<file path="src/rtl/counter_pkg.sv">
// Shared types for the up/down modulo counter and its bus interface.
package counter_pkg;

    // Counting mode selected on the mode input.
    typedef enum logic [1:0] {
        UP     = 2'd0,
        DOWN   = 2'd1,
        BOUNCE = 2'd2,
        HOLD   = 2'd3
    } cnt_mode_t;

endpackage

</file>
<file path="src/rtl/updown_mod_counter_if.sv">
// Control/status bundle of updown_mod_counter: the master drives the controls,
// the counter (slave) returns count, direction and terminal-count pulse.
interface updown_mod_counter_if #(
    parameter int WIDTH = 4
);
    import counter_pkg::*;

    logic             en;
    cnt_mode_t        mode;
    logic [WIDTH-1:0] limit;
    logic             load;
    logic [WIDTH-1:0] load_val;
    logic [WIDTH-1:0] count;
    logic             dir;
    logic             tc;

    modport master (
        output en, mode, limit, load, load_val,
        input  count, dir, tc
    );

    modport slave (
        input  en, mode, limit, load, load_val,
        output count, dir, tc
    );

endinterface

</file>
<file path="src/rtl/tick_prescaler.sv">
// Enable prescaler: raises tick on every PRESCALE-th enabled cycle. The phase
// counter holds while en_i is low and is cleared by clr_i. With PRESCALE=1
// tick is constantly high and no state exists.
module tick_prescaler #(
    parameter int PRESCALE = 1
) (
    input  logic clk,
    input  logic rst,
    input  logic en_i,
    input  logic clr_i,
    output logic tick_o
);

    generate
        if (PRESCALE <= 1) begin : g_bypass
            // Clock, reset and controls are irrelevant without a divider.
            logic unused_inputs;
            assign unused_inputs = ^{clk, rst, en_i, clr_i};
            assign tick_o        = 1'b1;
        end else begin : g_div
            localparam int              CW   = $clog2(PRESCALE);
            localparam logic [CW-1:0]   LAST = CW'(PRESCALE - 1);
            localparam logic [CW-1:0]   ONE  = CW'(1);

            logic [CW-1:0] phase_q, phase_d;

            // Next phase: clear wins, otherwise advance (and wrap) on enabled cycles.
            always_comb begin
                // NOTE: default first so every path assigns phase_d; no latch is inferred.
                phase_d = phase_q;
                if (clr_i) begin
                    phase_d = '0;
                end else if (en_i) begin
                    phase_d = (phase_q == LAST) ? '0 : phase_q + ONE;
                end
            end

            // Phase register with asynchronous reset.
            always_ff @(posedge clk or posedge rst) begin
                // NOTE: non-blocking assignment for state so all flops update together.
                if (rst) begin
                    phase_q <= '0;
                end else begin
                    phase_q <= phase_d;
                end
            end

            assign tick_o = en_i && (phase_q == LAST);
        end
    endgenerate

endmodule

</file>
<file path="src/rtl/updown_mod_counter.sv">
// Modulo counter with run-time limit and UP / DOWN / BOUNCE / HOLD modes,
// synchronous clamped load, count enable with optional prescaler, and a
// registered one-cycle terminal-count pulse on every wrap or reversal.
module updown_mod_counter
    import counter_pkg::*;
#(
    parameter int WIDTH    = 4,
    parameter int PRESCALE = 1
) (
    input  logic                 clk,
    input  logic                 rst,
    updown_mod_counter_if.slave  bus
);

    localparam logic [WIDTH-1:0] ONE = WIDTH'(1);

    logic [WIDTH-1:0] count_q, count_d;
    logic             dir_q, dir_d;
    logic             tc_q, tc_d;
    logic             tick;
    logic             step;
    logic [WIDTH-1:0] load_clamped;

    tick_prescaler #(
        .PRESCALE (PRESCALE)
    ) u_prescaler (
        .clk    (clk),
        .rst    (rst),
        .en_i   (bus.en),
        .clr_i  (bus.load),
        .tick_o (tick)
    );

    assign step         = bus.en & tick;
    assign load_clamped = (bus.load_val > bus.limit) ? bus.limit : bus.load_val;

    // Next count/direction/pulse: load beats step, step beats hold.
    always_comb begin
        count_d = count_q;
        dir_d   = dir_q;
        tc_d    = 1'b0;

        if (bus.load) begin
            count_d = load_clamped;
        end else if (step && (bus.mode != HOLD)) begin
            if (bus.limit == '0) begin
                // Degenerate range: pinned at zero, every step is a wrap.
                count_d = '0;
                dir_d   = (bus.mode == DOWN);
                tc_d    = 1'b1;
            end else begin
                case (bus.mode)
                    UP: begin
                        dir_d = 1'b0;
                        if (count_q >= bus.limit) begin
                            count_d = '0;
                            tc_d    = 1'b1;
                        end else begin
                            count_d = count_q + ONE;
                        end
                    end
                    DOWN: begin
                        dir_d = 1'b1;
                        if (count_q > bus.limit) begin
                            count_d = bus.limit;
                        end else if (count_q == '0) begin
                            count_d = bus.limit;
                            tc_d    = 1'b1;
                        end else begin
                            count_d = count_q - ONE;
                        end
                    end
                    BOUNCE: begin
                        if (!dir_q) begin
                            // Rising leg: reverse at (or above) the top, skipping
                            // the top value so it appears once per period.
                            if (count_q >= bus.limit) begin
                                count_d = bus.limit - ONE;
                                dir_d   = 1'b1;
                                tc_d    = 1'b1;
                            end else begin
                                count_d = count_q + ONE;
                            end
                        end else begin
                            // Falling leg: a shrunk limit snaps back into range
                            // without a pulse; zero reverses upwards.
                            if (count_q > bus.limit) begin
                                count_d = bus.limit;
                            end else if (count_q == '0) begin
                                count_d = ONE;
                                dir_d   = 1'b0;
                                tc_d    = 1'b1;
                            end else begin
                                count_d = count_q - ONE;
                            end
                        end
                    end
                    default: begin
                        count_d = count_q;
                    end
                endcase
            end
        end
    end

    // Single register stage for all outputs, asynchronously reset.
    always_ff @(posedge clk or posedge rst) begin
        if (rst) begin
            count_q <= '0;
            dir_q   <= 1'b0;
            tc_q    <= 1'b0;
        end else begin
            count_q <= count_d;
            dir_q   <= dir_d;
            tc_q    <= tc_d;
        end
    end

    assign bus.count = count_q;
    assign bus.dir   = dir_q;
    assign bus.tc    = tc_q;

endmodule

</file>
<file path="src/flat_wrapper.sv">
// flat-port wrapper written by rule: the top's interface ports become plain ports
module updown_mod_counter_flat import counter_pkg::*;
#(
    parameter int WIDTH    = 4,
    parameter int PRESCALE = 1
)
  (clk, rst, bus_en, bus_mode, bus_limit, bus_load, bus_load_val, bus_count, bus_dir, bus_tc);
  updown_mod_counter_if #(.WIDTH(WIDTH)) bus_i ();
  input  logic clk;
  input  logic rst;
  input wire logic [$bits(bus_i.en)-1:0] bus_en;
  input wire logic [$bits(bus_i.mode)-1:0] bus_mode;
  input wire logic [$bits(bus_i.limit)-1:0] bus_limit;
  input wire logic [$bits(bus_i.load)-1:0] bus_load;
  input wire logic [$bits(bus_i.load_val)-1:0] bus_load_val;
  output wire logic [$bits(bus_i.count)-1:0] bus_count;
  output wire logic [$bits(bus_i.dir)-1:0] bus_dir;
  output wire logic [$bits(bus_i.tc)-1:0] bus_tc;
  assign bus_i.en = bus_en;
  assign bus_i.mode = bus_mode;
  assign bus_i.limit = bus_limit;
  assign bus_i.load = bus_load;
  assign bus_i.load_val = bus_load_val;
  assign bus_count = bus_i.count;
  assign bus_dir = bus_i.dir;
  assign bus_tc = bus_i.tc;
  updown_mod_counter #(.WIDTH(WIDTH), .PRESCALE(PRESCALE)) u_core (.clk(clk), .rst(rst), .bus(bus_i));
endmodule
</file>
<file path="config.mk">
export PLATFORM = asap7
export DESIGN_NAME = updown_mod_counter_flat
export DESIGN_NICKNAME = d
export VERILOG_FILES = /design/src/rtl/counter_pkg.sv /design/src/rtl/updown_mod_counter_if.sv /design/src/rtl/tick_prescaler.sv /design/src/rtl/updown_mod_counter.sv /design/src/flat_wrapper.sv
export SDC_FILE = /design/constraint.sdc
export NUM_CORES = 1
export LEC_CHECK = 0
export ABC_CLOCK_PERIOD_IN_PS = 340
export BUFFER_PORTS_ARGS = -buffer_cell BUFx2_ASAP7_75t_R
export CORE_MARGIN = 3
export CORE_UTILIZATION = 58
export CORNER = TC
export DETAILED_ROUTE_END_ITERATION = 16
export PLACE_DENSITY_LB_ADDON = 0.1
export SYNTH_ARGS = -nofsm -noshare
export SYNTH_HDL_FRONTEND = slang
export SYNTH_SLANG_ARGS = --single-unit
</file>
<file path="constraint.sdc">
# times in ps, capacitances in fF
create_clock -name clk -period 340 [get_ports clk]
set_input_delay 51 -clock clk [delete_from_list [all_inputs] [get_ports clk]]
set_output_delay 51 -clock clk [all_outputs]
set_load 2 [all_outputs]
</file>
==> reports/metrics.yaml <==
yosysSeqAreaShare_pct: 12.9
critical_path.endpoint_type: "flip-flop"
grt_start_max_net_pins: 11
fp-row-count: 19
synthAdderAreaFrac_pct: 2.24
multiInputGateArea_um2: 13.4
io_pins: 20
dominantRegCellSynth: "DFFASRHQNx1_ASAP7_75t_R"
synth.top_cell.area_share_pct: 12.9
drt_wl_total_um: 429
fin_setup_tns_ps: 0
setup_repair_after_global_routing_missed_its_margin: "no"
clockRootBuffer: "BUFx2_ASAP7_75t_R"
first_global_vias: 1390
worstMarginPinSlew_ps: 73.9
synth.lib_cells_used.distinct: 40
die-width_um: 11.5
worst_skew_pair.late_latency_ps: 36
die_h_um: 11.5
worst-endpoint-required_ps: 368
dpl-instance-area_um2: 19.8
outcome: "finished, final reports clean"
power_frac_seq_pct: 17.0
path_max_fanout: 6
final_nets: 188
stdcell_area_um2: 20.0
postRouteAntennaNets: 0
wl_per_cell_um: 2.04
floorplan.die_area_um2: 132
min-delay-path-class: "in -> async"
pwr-share-comb_pct: 72.6
timing.clock.skew_ps: 2.78
filler_cell_count: 162
crit_path_start_kind: "flip-flop"
flow.area_growth_from_synthesis_pct: 13.6
vias: 1553
switching_power_uw: 69.8
cts_tree: "done"
final_number_of_setup_violating_endpoints: 0
post_route_cells_drive_above_1_share_pct: 50.0
postCtsSetupRepairBufs: 0
port_buffers: 19
syn-cell-area_um2: 17.6
synth_compound_gate_area_share_pct: 40.1
avgViaCountPerCell: 7.40
synth_most_common_cell: "AO21x1_ASAP7_75t_R"
powerDensity_nw_per_um2: 7880
clock-sinks: 6
initial_util_pct: 63.0
drv_slew: 0
core-area_um2: 28.0
cap_violations: 0
highest_attainable_clock_frequency_mhz: 3170
worst_slew_margin_rel_pct: 76.9
synth-simple-area-share_pct: 24.6
grt.total_usage_pct: 3.71
postSynthCellCount: 149
clk_transition_reported_paths_ps: 14
async_reset_ff_share_pct: 100
fin_total_pwr_uw: 158
grt.overflow.total: 0
deepest_level_of_the_cts_h_tree: 1
yosys_register_bits: 6
dp.final_hpwl_um: 366
power.switching_fraction_pct: 44.3
layout.area.seq_um2: 2.27
maximum_buffer_depth_of_the_clock_tree: 2
dominant_combinational_cell_family_by_area_after_synthesis: "compound AO/OA/AOI/OAI gates"
worst_hold_slack_ps: 22.4
drt_drc_violations_left: 0
ff2ff_setup_slack_ps: 25
power.internal_uw: 87.9
yosysWarningCount: 1
fin_crit_share_pct: 92.6
first_pass_grt_wire_length_um: 654
antennaDiodeCount: 0
dr.pass1.iters: 4
power.share.clock_pct: 10.4
yosys-top-cells-area: "DFFASRHQNx1_ASAP7_75t_R 13%, AO21x1_ASAP7_75t_R 7.0%, OA21x2_ASAP7_75t_R 5.8%"
path_class: "reg -> reg"
synthXorXnorAreaFrac_pct: 9.35
dr_iter_0_viols: 34
finalWeightedCongestion: 0.527
final.min_clock_period_ps: 315
post_synth.cell_area_avg_um2: 0.118
max-vdd-ir-drop_mv: 4.15
final-hold-violation-count: 0
postLayoutCoreUtil_pct: 71.5
synth_top_area_cell: "DFFASRHQNx1_ASAP7_75t_R"
worst-endpoint-arrival_ps: 343
cts_made_buffers: 3
synth.cells.most_frequent: "14 x AO21x1_ASAP7_75t_R, 11 x INVx1_ASAP7_75t_R, 10 x OA21x2_ASAP7_75t_R"
cts.repair.resized: 0
leakage_uw: 0.0152
holdBufCountCts: 0
-- worst paths after layout --
kind                                            startpoint                              end  cells past startpoint
setup / recovery           u_core.bus.count[0]$_DFFE_PP0P_  u_core.bus.count[2]$_DFFE_PP0P_                      6
hold / removal                                         rst  u_core.bus.count[0]$_DFFE_PP0P_                      2
setup reg to reg           u_core.bus.count[0]$_DFFE_PP0P_  u_core.bus.count[2]$_DFFE_PP0P_                      6
hold reg to reg                 u_core.bus.dir$_DFFE_PP0P_       u_core.bus.dir$_DFFE_PP0P_                      2
max in group asynchronous                              rst  u_core.bus.count[2]$_DFFE_PP0P_                      2
min in group clk                                  bus_load  u_core.bus.count[2]$_DFFE_PP0P_                      2
-- power groups by stage --
stage	combinational, µW	sequential [µW]	clock, µW
after detailed placement	114	26.8	0
after global placement	113	26.8	0
after global routing	119	27.0	17.2
after CTS	114	26.6	16.5
after floorplan	102	22.5	0
final	114	26.8	16.4
-- per-stage QoR --
step           setup slack [ps]  instances
2_1_floorplan              51.2        154
3_3_place_gp               32.2        207
3_5_place_dp               31.6        207
4_1_cts                    27.5        210
5_1_grt                    22.0        210
6_report                   25.0        210
-- kinds of logic (layout without fill, tap and decap cells) --
family,after synthesis,in the layout
buffers and inverters,25,43
XOR/XNOR,10,10
AND/OR/NAND/NOR,47,47
flip-flops,6,6
adder cells (fa/ha/maj),3,3
AO/OA/AOI/OAI,57,57
other,1,6
-- worst max-delay path, cell delays in order, from the launching register on --
cell,delay (ps)
DFFASRHQNx1_ASAP7_75t_R,80
XNOR2x2_ASAP7_75t_R,46
OR4x1_ASAP7_75t_R,52
OA33x2_ASAP7_75t_R,47
AND4x2_ASAP7_75t_R,22
OA31x2_ASAP7_75t_R,23
AO221x2_ASAP7_75t_R,35
-- layer usage --
layer  GRT usage, %  wire (µm)  vias up
M1                -          -      584
M2             7.79        136      807
M3             7.27        204      149
M4             1.83         70       13
M5             1.10         18        0
M6                0          0        0
M7                0          0        -
-- sequential cells by signal, summed over array words and instances, names as in the netlist --
| name | flops |
|---|---|
| u_core.bus.count | 4 |
| u_core.bus.dir | 1 |
| u_core.bus.tc | 1 |
-- cells in the final DEF (no fill, tap or decap) --
master                   netlist  final
OA211x2_ASAP7_75t_R            7      7
OA33x2_ASAP7_75t_R             1      1
OA21x2_ASAP7_75t_R            10     10
AO32x1_ASAP7_75t_R             6      6
XNOR2x2_ASAP7_75t_R            6      6
XNOR2x1_ASAP7_75t_R            3      3
AOI22x1_ASAP7_75t_R            1      1
OR3x1_ASAP7_75t_R              7      7
INVx2_ASAP7_75t_R              3      3
AOI21x1_ASAP7_75t_R            3      3
AND4x2_ASAP7_75t_R             2      2
DFFASRHQNx1_ASAP7_75t_R        6      6
TIEHIx1_ASAP7_75t_R            1      6
AND3x1_ASAP7_75t_R             8      8
OR2x4_ASAP7_75t_R              1      1
AO211x2_ASAP7_75t_R            1      1
AO31x2_ASAP7_75t_R             3      3
OR4x1_ASAP7_75t_R              3      3
OA31x2_ASAP7_75t_R             2      2
BUFx2_ASAP7_75t_R              3     22
BUFx6f_ASAP7_75t_R             4      1
OR2x2_ASAP7_75t_R              4      4
AND3x2_ASAP7_75t_R             1      1
NOR2x1_ASAP7_75t_R             4      4
AOI211x1_ASAP7_75t_R           1      1
MAJx2_ASAP7_75t_R              3      3
AO221x1_ASAP7_75t_R            2      2
AO21x1_ASAP7_75t_R            14     14
AO222x2_ASAP7_75t_R            1      1
NOR3x1_ASAP7_75t_R             1      1
BUFx3_ASAP7_75t_R              1      5
INVx3_ASAP7_75t_R              1      1
OA22x2_ASAP7_75t_R             1      1
AO221x2_ASAP7_75t_R            1      1
OAI21x1_ASAP7_75t_R            3      3
AND2x2_ASAP7_75t_R             9      9
NAND2x1_ASAP7_75t_R            7      7
XOR2x2_ASAP7_75t_R             1      1
INVx1_ASAP7_75t_R             11     11
-- cell type report --
class | instances | share of cell area [%]
Clock buffer | 3 | 1.09
Tap cell | 38 | 5.54
Inverter | 15 | 3.64
Multi-Input combinational cell | 117 | 67.2
Tie cell | 6 | 1.31
Timing Repair Buffer | 25 | 9.84
Sequential cell | 6 | 11.4
No activity file was read; power rests on OpenSTA's default activity.
